==> src/rtl/tinytout_pkg.sv <==
// Shared TinyTout definitions: loader FSM states and pin-interface constants.
// The stall address is also used by the top-level bus arbiter.
package tinytout_pkg;

    typedef enum logic [1:0] {
        ST_IDLE    = 2'd0,
        ST_COLLECT = 2'd1,
        ST_HOLD    = 2'd2
    } loader_state_t;

    localparam int unsigned WORD_BYTES = 4;
    localparam logic [7:0]  STALL_ADDR = 8'hFF;

endpackage

==> src/rtl/serial_word_loader.sv <==
// Assembles four host bytes (LSB first) into a 32-bit word for the TinyTout core
// and presents it over a valid/ready handshake; partial words are dropped on timeout.
module serial_word_loader
    import tinytout_pkg::*;
#(
    parameter int unsigned NBYTES    = WORD_BYTES,
    parameter int unsigned TIMEOUT   = 255,
    parameter logic [7:0]  IDLE_ADDR = STALL_ADDR
) (
    input  logic                  clk,
    input  logic                  rst,
    input  logic                  start,
    input  logic [7:0]            data_in,
    input  logic                  byte_valid,
    output logic [8*NBYTES-1:0]   word_out,
    output logic                  word_valid,
    input  logic                  word_ready,
    output logic [7:0]            address_out,
    output logic                  busy,
    output logic                  timeout_err
);

    localparam int unsigned     CNT_W       = (TIMEOUT > 0) ? $clog2(TIMEOUT + 1) : 1;
    localparam int unsigned     IDX_W       = $clog2(NBYTES);
    localparam logic [IDX_W-1:0] LAST_IDX   = IDX_W'(NBYTES - 1);
    localparam logic [CNT_W:0]  TIMEOUT_CMP = (CNT_W + 1)'(TIMEOUT);

    loader_state_t      state_reg, state_next;
    logic [IDX_W-1:0]   index_reg, index_next;
    logic [CNT_W-1:0]   idle_cnt_reg, idle_cnt_next;
    logic [CNT_W:0]     cnt_inc;
    logic [7:0]         addr_reg, addr_next;
    logic               word_valid_reg, word_valid_next;
    logic               busy_reg, busy_next;
    logic               timeout_err_reg, timeout_err_next;
    logic [NBYTES-1:0]  lane_we;
    logic               lane_clr;

    always_ff @(posedge clk or posedge rst) begin
        if (rst) begin
            state_reg       <= ST_IDLE;
            index_reg       <= '0;
            idle_cnt_reg    <= '0;
            addr_reg        <= IDLE_ADDR;
            word_valid_reg  <= 1'b0;
            busy_reg        <= 1'b0;
            timeout_err_reg <= 1'b0;
        end else begin
            state_reg       <= state_next;
            index_reg       <= index_next;
            idle_cnt_reg    <= idle_cnt_next;
            addr_reg        <= addr_next;
            word_valid_reg  <= word_valid_next;
            busy_reg        <= busy_next;
            timeout_err_reg <= timeout_err_next;
        end
    end

    always_comb begin
        state_next       = state_reg;
        index_next       = index_reg;
        idle_cnt_next    = idle_cnt_reg;
        timeout_err_next = 1'b0;
        lane_we          = '0;
        lane_clr         = 1'b0;
        cnt_inc          = {1'b0, idle_cnt_reg} + (CNT_W + 1)'(1);

        case (state_reg)
            ST_IDLE: begin
                if (start) begin
                    state_next    = ST_COLLECT;
                    index_next    = '0;
                    idle_cnt_next = '0;
                    lane_clr      = 1'b1;
                end
            end
            ST_COLLECT: begin
                if (byte_valid) begin
                    // An accepted byte always beats a coincident timeout.
                    lane_we[index_reg] = 1'b1;
                    idle_cnt_next      = '0;
                    if (index_reg == LAST_IDX) begin
                        state_next = ST_HOLD;
                    end else begin
                        index_next = index_reg + IDX_W'(1);
                    end
                end else begin
                    if (!cnt_inc[CNT_W]) begin
                        idle_cnt_next = cnt_inc[CNT_W-1:0];
                    end
                    if ((TIMEOUT != 0) && (cnt_inc == TIMEOUT_CMP)) begin
                        timeout_err_next = 1'b1;
                        state_next       = ST_IDLE;
                        index_next       = '0;
                        idle_cnt_next    = '0;
                        lane_clr         = 1'b1;
                    end
                end
            end
            ST_HOLD: begin
                if (word_ready) begin
                    state_next = ST_IDLE;
                end
            end
            default: state_next = ST_IDLE;
        endcase

        // Status outputs are registered from the next state so they change with the edge.
        addr_next       = (state_next == ST_COLLECT) ? (8'h01 + 8'(index_next)) : IDLE_ADDR;
        busy_next       = (state_next != ST_IDLE);
        word_valid_next = (state_next == ST_HOLD);
    end

    genvar gi;
    generate
        for (gi = 0; gi < NBYTES; gi++) begin : g_lane
            logic [7:0] lane_reg;
            always_ff @(posedge clk or posedge rst) begin
                if (rst) begin
                    lane_reg <= '0;
                end else if (lane_clr) begin
                    lane_reg <= '0;
                end else if (lane_we[gi]) begin
                    lane_reg <= data_in;
                end
            end
            assign word_out[8*gi +: 8] = lane_reg;
        end
    endgenerate

    assign address_out = addr_reg;
    assign word_valid  = word_valid_reg;
    assign busy        = busy_reg;
    assign timeout_err = timeout_err_reg;

endmodule

==> config.mk <==
export PLATFORM = ihp-sg13g2
export DESIGN_NAME = serial_word_loader
export DESIGN_NICKNAME = d
export VERILOG_FILES = /design/src/rtl/tinytout_pkg.sv /design/src/rtl/serial_word_loader.sv
export SDC_FILE = /design/constraint.sdc
export NUM_CORES = 1
export LEC_CHECK = 0
export BUFFER_PORTS_ARGS = -buffer_cell sg13g2_buf_2
export CORE_MARGIN = 20
export CORE_UTILIZATION = 31
export CTS_CLUSTER_DIAMETER = 50
export CTS_CLUSTER_SIZE = 4
export DETAILED_ROUTE_END_ITERATION = 10
export SLEW_MARGIN = 10
export SYNTH_ARGS = -nofsm -noshare
export SYNTH_HDL_FRONTEND = slang
export SYNTH_SLANG_ARGS = --single-unit
==> constraint.sdc <==
create_clock -name clk -period 1.4 [get_ports clk]
set_clock_uncertainty 0.15 [all_clocks]
set_input_delay 0.28 -clock clk [delete_from_list [all_inputs] [get_ports clk]]
set_output_delay 0.28 -clock clk [all_outputs]
set_load 0.01 [all_outputs]
==> results of run 1 <==
## power by group through the flow
stage	combinational, W	sequential (W)	clock, W
after floorplan	0.000961	0.00289	0
after global placement	0.00153	0.00288	0
after detailed placement	0.00156	0.00288	0
after CTS	0.00156	0.00286	0.000590
after global routing	0.00168	0.00289	0.000636
final	0.00153	0.00285	0.000567
## Yosys cell counts
| cell type | instances |
|---|---|
| and4_1 | 4 |
| buf_1 | 7 |
| or4_1 | 2 |
| o21ai_1 | 17 |
| nand2b_1 | 24 |
| a21oi_1 | 6 |
| nand3_1 | 7 |
| nor2b_2 | 1 |
| nor3_2 | 1 |
| inv_1 | 10 |
| or2_1 | 1 |
| buf_8 | 2 |
| xor2_1 | 1 |
| nand2b_2 | 1 |
| a22oi_1 | 1 |
| a21oi_2 | 30 |
| dfrbpq_1 | 50 |
| buf_2 | 4 |
| buf_16 | 3 |
| nor3_1 | 7 |
| nor4_2 | 2 |
| and3_1 | 2 |
| nand4_1 | 7 |
| and2_1 | 3 |
| nand2_1 | 47 |
| nor2b_1 | 3 |
| nor2_1 | 6 |
| buf_4 | 2 |
| nand3b_1 | 3 |
## through the flow
stage	utilization, %	hold slack [ns]
floorplan	-	0.112
global placement	36.1	0.133
detailed placement	36.1	0.143
CTS	37.3	0.0783
global route	37.3	0.0668
finish	37.3	0.0888
## worst paths after layout
| path | slack [ns] | to | cells past startpoint | from |
|---|---|---|---|---|
| setup / recovery | 0.11 | g_lane[3].lane_reg[2] | 6 | idle_cnt_reg[7] |
| hold / removal | 0.09 | g_lane[1].lane_reg[3] | 3 | data_in[3] |
| setup reg to reg | 0.11 | g_lane[3].lane_reg[2] | 6 | idle_cnt_reg[7] |
| hold reg to reg | 0.15 | idle_cnt_reg[7] | 2 | idle_cnt_reg[7] |
| max in group asynchronous | 0.59 | g_lane[0].lane_reg[3] | 4 | rst |
| min in group asynchronous | 0.17 | g_lane[2].lane_reg[5] | 2 | rst |
## tightest hold or removal path: stages
cell     delay [ns]
buf_2          0.08
nand2_1        0.05
a21oi_2        0.05
## final cells by class
class | count | area (um^2) | area share, %
Clock buffer | 9 | 131 | 2.47
Timing Repair Buffer | 93 | 842 | 15.9
Clock inverter | 6 | 32.7 | 0.618
Sequential cell | 50 | 2450 | 46.3
Multi-Input combinational cell | 176 | 1780 | 33.6
Inverter | 10 | 56.2 | 1.06
## metal layers
| metal | GRT usage (%) | up-vias | part of all wire [%] |
|---|---|---|---|
| Metal5 | 0 | - | 0 |
| Metal4 | 0 | 0 | 0.74 |
| Metal3 | 8.04 | 19 | 46 |
| Metal2 | 12.3 | 939 | 53 |
| Metal1 | - | 1073 | - |
## logic make-up after synthesis
logic type / Yosys count / share of synthesized area, %
AND/OR/NAND/NOR: 121 / 24.2
XOR/XNOR: 1 / 0.317
AO/OA/AOI/OAI: 54 / 14.3
buffers and inverters: 28 / 7.73
flip-flops: 50 / 53.5
==> results_dict.tcl, run 1 <==
set metrics [dict create \
    status "finished clean" \
    vias 2031 \
    fin_ws_ns 0.109 \
    finalCriticalPeriod_ns 1.29 \
    finalNonFillerCells 344 \
    min_period_over_period_pct 92.2 \
    synth_area_um2 4580 \
    end_kind "flip-flop" \
    port_buffers 55 \
    seq_power_share_pct 57.6 \
    vias_per_cell 5.90 \
    cpPeakStageDelay_ns 0.20 \
    n_antenna_cell 0 \
    start_kind "flip-flop" \
    fill_cells 932 \
    drive_above_1_share_pct 32.6 \
    syn2layout_area_growth_pct 15.5 \
    boundaryPins 56 \
    remaining_drc_errors 0 \
    power.leakage_nw 578 \
    ctsHoldBuffers 0 \
    die_w_um 162 \
    taps 0 \
    cts_sinks 50 \
    clkLatencyLatePin_ns 0.24 \
    ant_nets 0 \
    ys_warn_count 1 \
    setup_viol 0 \
    most-common-layout-cells "buf_2, dfrbpq_1, nand2_1" \
    wl_metal4_um 69 \
    antenna_found_initial 0 \
    critical_path.top_delay_family "simple AND/OR/NAND/NOR gates" \
    ctsResizeCount 0 \
    netSwitchingPower_w 0.00135 \
    finalHoldViolations 0 \
    crit_type "reg2reg" \
    power_density_nw_per_um2 937 \
    hpwl_mm 7.29 \
    vdd_drop_max_uv 9750 \
    slew_viol_final 0 \
    hp-class "in2reg" \
    overflow 0 \
    die_y_um 162 \
    drv_fanout 0 \
    drt_iter0_drc 61 \
    critPathBufInv 2 \
    worstMarginPinSlew_ns 0.218 \
    drv_cap 0 \
    p_comb_share_pct 31.0 \
    fmaxAchievable_mhz 775 \
    synth_area_leader_cell "dfrbpq_1" \
    max-slew-margin-rel_pct 91.3 \
    ys_ff_latch 50 \
    cts-htree-levels 3 \
    cts_tree "done" \
    worstPathMaxFanout 6 \
    rsz0062_at_grt "false" \
    grt_pass1_wl_mm 14.3 \
    path_cells "and4_1, nand4_1, o21ai_1, buf_2, buf_4, a21oi_2" \
    wl_metal2_mm 4.93 \
    initial_core_util_pct 32.3 \
    cts_buffers 9 \
    syn_area_per_cell_um2 18.0 \
    wl_mm 9.33 \
    dpl_cell_area_um2 5120 \
    worst_ep_required_time_ns 1.37 \
    internal_power_w 0.00360 \
    wl_metal3_mm 4.33 \
    clk_pin_slew_worst_paths_ns 0.05 \
    layout_commonest_cell "buf_2" \
    power.total_w 0.00495 \
    drt_first_pass_iters 4 \
    ys_seq_area_share_pct 53.5 \
    cpMaxStageDelayCell "dfrbpq_1" \
    post_cts.repair.setup_buffers 0 \
    die_area_um2 26100 \
    p_sw_share_pct 27.2 \
    final_nets 353 \
    largest_reg_flops 32 \
    power_frac_clock_pct 11.4 \
    crit_arrival_ns 1.26 \
    grt_max_degree 9 \
    wl_per_cell_um 27.1 \
    clockRootBuffer "buf_4" \
    synth_cell_types 29 \
    grt_pass1_vias 2152 \
    yosysTopAreaCellShare_pct 53.5 \
    synthCells 254 \
    final_cell_area_um2 5290 \
    place_ws_ns 0.0555 \
    synthTopCellsByArea "dfrbpq_1, a21oi_2, nand2_1" \
    fin_setup_tns_ns 0 \
    row_count 31 \
    clock_path_buffers 2 \
    grt_usage_pct 4.97 \
    synth_nets 267 \
    place_congestion 0.508 \
    dp.cells 329 \
    coreArea_um2 14200 \
]
No activity file was read; power rests on OpenSTA's default activity.
==> run 2, diff against run 1 <==
Settings changed: CTS_BUF_LIST from default to sg13g2_buf_16.
==> run 2 against run 1 <==
Compared with the run above: critical path depth unchanged; clock power increased by 140%; sequential share of layout area decreased by 2.3 points; hold slack gained 0.055 ns; via count is 0.89% lower; non-clock buffer count did not move; maximum frequency up 0.89%; total power rose by 17%; flip-flop and latch count is the same; register-to-register slack about the same; core utilization rose by 2.0 points; critical endpoint unchanged; largest power group unchanged.
==> results_dict.tcl, run 2 (synthesis gave the netlist of run 1 again) <==
set metrics [dict create \
    worstMarginPinSlew_ns 0.218 \
    internal_power_w 0.00431 \
    wl_per_cell_um 27.4 \
    crit_arrival_ns 1.17 \
    post_cts.repair.setup_buffers 0 \
    boundaryPins 56 \
    wl_metal4_um 69 \
    status "finished clean" \
    grt_pass1_vias 2140 \
    drv_cap 0 \
    setup_viol 0 \
    remaining_drc_errors 0 \
    power_density_nw_per_um2 1040 \
    p_comb_share_pct 26.5 \
    clock_path_buffers 2 \
    worst_ep_required_time_ns 1.29 \
    whs_path_depth 2 \
    ctsHoldBuffers 0 \
    cts_buffers 9 \
    vdd_drop_max_uv 10700 \
    finalCriticalPeriod_ns 1.28 \
    power_frac_clock_pct 23.9 \
    seq_power_share_pct 49.6 \
    die_w_um 162 \
    cts_tree "done" \
    power.leakage_nw 570 \
    drt_first_pass_iters 4 \
    wl_metal3_mm 4.33 \
    fin_setup_tns_ns 0 \
    critical_path.top_delay_family "simple AND/OR/NAND/NOR gates" \
    grt_pass1_wl_mm 14.4 \
    vias 2013 \
    hp-class "reg2reg" \
    drive_above_1_share_pct 32.6 \
    cpPeakStageDelay_ns 0.18 \
    drv_fanout 0 \
    cpMaxStageDelayCell "dfrbpq_1" \
    wl_mm 9.42 \
    grt_usage_pct 5.05 \
    grt_max_degree 9 \
    crit_type "reg2reg" \
    coreArea_um2 14200 \
    fmaxAchievable_mhz 782 \
    worst-path-stages 6 \
    dp.cells 329 \
    slew_viol_final 0 \
    largest_reg_flops 32 \
    die_area_um2 26100 \
    clk_pin_slew_worst_paths_ns 0.03 \
    n_antenna_cell 0 \
    netSwitchingPower_w 0.00146 \
    start_kind "flip-flop" \
    drt_iter0_drc 62 \
    end_kind "flip-flop" \
    layout_commonest_cell "buf_2" \
    critPathBufInv 2 \
    fill_cells 906 \
    ctsResizeCount 0 \
    taps 0 \
    antenna_found_initial 0 \
    vias_per_cell 5.85 \
    overflow 0 \
    finalHoldViolations 0 \
    ant_nets 0 \
    most-common-layout-cells "buf_2, dfrbpq_1, nand2_1" \
    power.total_w 0.00578 \
    wl_metal2_mm 5.02 \
    syn2layout_area_growth_pct 21.5 \
    die_y_um 162 \
    ff2ff_path_depth 6 \
    initial_core_util_pct 32.3 \
    place_congestion 0.508 \
    port_buffers 55 \
    finalNonFillerCells 344 \
    row_count 31 \
    min_period_over_period_pct 91.4 \
    path_cells "and4_1, nand4_1, o21ai_1, buf_2, buf_4, a21oi_2" \
    final_nets 353 \
    cts-htree-levels 3 \
    clkLatencyLatePin_ns 0.16 \
    rsz0062_at_grt "false" \
    hpwl_mm 7.29 \
    worstPathMaxFanout 6 \
    max-slew-margin-rel_pct 91.3 \
    p_sw_share_pct 25.3 \
    cts_sinks 50 \
    clockRootBuffer "buf_16" \
]
==> run 2: cell count changes in the layout (fill, tap and decap cells not counted) <==
| cell | before | now |
|---|---|---|
| buf_4 | 12 | 3 |
| buf_16 | 0 | 9 |
==> run 2: metrics by stage <==
step | hold slack (ns) | utilization (%) | setup slack, ns | cell area [um^2]
floorplan | 0.112 | - | 0.178 | 4580
global placement | 0.133 | 36.1 | 0.106 | 5120
detailed placement | 0.143 | 36.1 | 0.0555 | 5120
CTS | 0.147 | 39.3 | 0.118 | 5560
global route | 0.148 | 39.3 | 0.0410 | 5560
finish | 0.144 | 39.3 | 0.121 | 5560
==> run 2: layout make-up <==
type | instances | area, um^2 | share of cell area (%)
Multi-Input combinational cell | 176 | 1780 | 31.9
Clock buffer | 9 | 408 | 7.34
Timing Repair Buffer | 93 | 842 | 15.1
Sequential cell | 50 | 2450 | 44.0
Inverter | 10 | 56.2 | 1.01
Clock inverter | 6 | 32.7 | 0.587
==> run 2: power by group through the flow <==
stage | combinational, W | clock [W] | sequential, W
after floorplan | 0.000961 | 0 | 0.00289
after global placement | 0.00153 | 0 | 0.00288
after detailed placement | 0.00156 | 0 | 0.00288
after CTS | 0.00156 | 0.00140 | 0.00287
after global routing | 0.00169 | 0.00145 | 0.00291
final | 0.00153 | 0.00138 | 0.00287
==> run 2: tightest hold or removal path: cells and delay by family, from the launching register on <==
family	cells	cell delay, ns
AO/OA/AOI/OAI	1	0.05
buffers and inverters	1	0.03
flip-flops	1	0.18
==> run 2: worst paths after layout <==
path	start	end	slack, ns
worst max-delay path	idle_cnt_reg[7]	g_lane[3].lane_reg[2]	0.12
worst min-delay path	idle_cnt_reg[7]	idle_cnt_reg[7]	0.14
worst max register to register	idle_cnt_reg[7]	g_lane[3].lane_reg[2]	0.12
worst min register to register	idle_cnt_reg[7]	idle_cnt_reg[7]	0.14
max in group asynchronous	rst	g_lane[0].lane_reg[3]	0.52
min in group asynchronous	rst	g_lane[1].lane_reg[1]	0.25
==> run 2: metal layers <==
metal   global-route usage (%)  part of all wire [%]
Metal2                    12.9                    53
Metal4                       0                  0.73
Metal5                       0                     0
Metal3                    7.86                    46
==> run 3, diff against run 2 <==
Settings changed: ABC_AREA from default to 1.
==> run 3 against run 2 <==
Compared with the run above: highest routed layer unchanged; synthesized cell count is 7.1% lower; count of clock-buffer cells in the layout unchanged; the run now ends with negative setup slack unresolved; critical endpoint is now g_lane[0].lane_reg[6]; final cell count up 4.7%.
==> results_dict.tcl, run 3 <==
set metrics [dict create \
    critical_path.top_delay_family "simple AND/OR/NAND/NOR gates" \
    final_nets 368 \
    finalHoldViolations 0 \
    max-slew-margin-rel_pct 91.0 \
    worst_ep_required_time_ns 1.27 \
    vias 1952 \
    fill_cells 772 \
    rsz0062_at_grt "true" \
    drive_above_1_share_pct 33.3 \
    drv_fanout 0 \
    die_area_um2 23900 \
    remaining_drc_errors 0 \
    grt_pass1_vias 2018 \
    taps 0 \
    most-common-layout-cells "buf_2, nand2_1, dfrbpq_1" \
    synthCells 236 \
    vdd_drop_max_uv 13300 \
    synth_common_cells "nand2_1, dfrbpq_1, o21ai_1" \
    power.leakage_nw 467 \
    syn_area_per_cell_um2 17.2 \
    worstMarginPinSlew_ns 0.225 \
    status "finished, violations left" \
    fmaxAchievable_mhz 646 \
    final_util_pct 44.8 \
    cpPeakStageDelay_ns 0.24 \
    place_congestion 0.530 \
    crit_arrival_ns 1.42 \
    critPathBufInv 3 \
    layout_commonest_cell "buf_2" \
    overflow 0 \
    drv_cap 0 \
    row_count 29 \
    grt_max_degree 9 \
    grt_pass1_wl_mm 12.9 \
    ys_seq_area_share_pct 60.2 \
    finalCriticalPeriod_ns 1.55 \
    cts_buffers 9 \
    crit_path_frequent_cell "nand3_1" \
    start_kind "flip-flop" \
    cpMaxStageDelayCell "dfrbpq_2" \
    die_y_um 155 \
    antenna_found_initial 0 \
    hpwl_mm 6.60 \
    ys_dominant_reg_cell "dfrbpq_1" \
    yosysTopAreaCellShare_pct 60.2 \
    wl_mm 8.56 \
    clk_pin_slew_worst_paths_ns 0.02 \
    slew_viol_final 0 \
    ys_warn_count 1 \
    syn2layout_area_growth_pct 37.9 \
    initial_core_util_pct 32.5 \
    hp-class "reg2reg" \
    worstPathMaxFanout 7 \
    synth_area_um2 4070 \
    fin_ws_ns -0.148 \
    clkLatencyLatePin_ns 0.17 \
    cts_tree "done" \
    power_density_nw_per_um2 1090 \
    die_w_um 155 \
    setup_viol 45 \
    min_period_over_period_pct 111 \
    synth_area_leader_cell "dfrbpq_1" \
    synthTopCellsByArea "dfrbpq_1, nand2_1, o21ai_1" \
    end_kind "flip-flop" \
    violations "negative setup slack" \
    cts_sinks 50 \
    port_buffers 55 \
    synth_cell_types 24 \
    vias_per_cell 5.42 \
    wl_per_cell_um 23.8 \
    drt_iter0_drc 76 \
    ant_nets 0 \
    synth.most_common_cell "nand2_1" \
    ys_ff_latch 50 \
    synth_nets 249 \
    clockRootBuffer "buf_16" \
    fin_setup_tns_ns -4.78 \
    n_antenna_cell 0 \
    crit_type "reg2reg" \
    boundaryPins 56 \
    largest_reg_flops 32 \
    grt_usage_pct 4.95 \
    path_cells "inv_16, nor3_2, nand3_1, xnor2_1, nand3_1, nand2_2, buf_4, nor2_2, buf_8, nand2_1, o21ai_1" \
    cts-htree-levels 3 \
    coreArea_um2 12500 \
    drt_first_pass_iters 6 \
    clock_path_buffers 2 \
]
-- run 3: changes by cell type after synthesis, moves of 5 or more --
cell and delta:
a21oi_2 -29, o21ai_1 +23, nand2b_1 -21, nand2_1 +14, inv_1 +11, nand4_1 -5
-- run 3: final timing paths --
check / startpoint / endpoint / slack (ns) / cells past startpoint
worst min-delay path: g_lane[3].lane_reg[7] / g_lane[3].lane_reg[7] / 0.13 / 2
worst max register to register: idle_cnt_reg[2] / g_lane[0].lane_reg[6] / -0.15 / 11
min in group asynchronous: rst / idle_cnt_reg[4] / 0.22 / 2
worst max-delay path: idle_cnt_reg[2] / g_lane[0].lane_reg[6] / -0.15 / 11
max in group asynchronous: rst / g_lane[0].lane_reg[2] / 0.55 / 4
worst min register to register: g_lane[3].lane_reg[7] / g_lane[3].lane_reg[7] / 0.13 / 2
-- run 3: timing repair --
| action | in CTS | in global routing |
|---|---|---|
| gates resized for setup | 15 | 9 |
| setup buffers | 8 | 5 |
| pin swaps | 6 | 7 |
| setup endpoints to repair | 46 | 48 |
| hold buffers | 0 | 0 |
-- run 3: metrics by stage --
stage          std cells  worst slack [ns]  total power, W  instance area [um^2]  hold WS, ns
4_1_cts              356            -0.108         0.00608                  5530        0.138
3_5_place_dp         333            -0.170         0.00456                  4940        0.131
3_3_place_gp         333            -0.106         0.00453                  4940        0.129
5_1_grt              360            -0.270         0.00638                  5610        0.148
2_1_floorplan        236            -0.112         0.00379                  4080        0.121
6_report             360            -0.148         0.00609                  5610        0.133
-- run 3: power breakdown --
group | switching, W | internal, W
logic | 0.000955 | 0.000832
clock network | 0.000428 | 0.000949
registers | 0.000197 | 0.00272
total | 0.00158 | 0.00451
-- run 3: area by class of cell --
cell class	instances	area (um^2)	area share (%)
clock buffers	9	408	7.28
clock inverters	7	38.1	0.679
inverters	24	169	3.01
multi-input cells	154	1390	24.8
flip-flops and latches	50	2450	43.7
repair buffers	116	1150	20.4
-- run 3: logic make-up after synthesis --
family          synth area share (%)
flops                           60.2
xor+xnor                        1.07
compound gates                  10.9
simple gates                    20.7
buf+inv                         7.05
-- run 3: worst register-to-register path, stage by stage, from the launching register on --
cell      delay [ns]
dfrbpq_2        0.24
inv_16          0.04
nor3_2          0.12
nand3_1         0.13
xnor2_1         0.14
nand3_1         0.08
nand2_2         0.07
buf_4           0.09
nor2_2          0.12
buf_8           0.12
nand2_1         0.05
o21ai_1         0.06
-- run 3: routing by layer --
layer	routed length (um)	vias up	GRT usage (%)
Metal1	-	1051	-
Metal4	74	0	0
Metal3	4000	16	8.41
Metal2	4480	885	11.8
Metal5	0	-	0
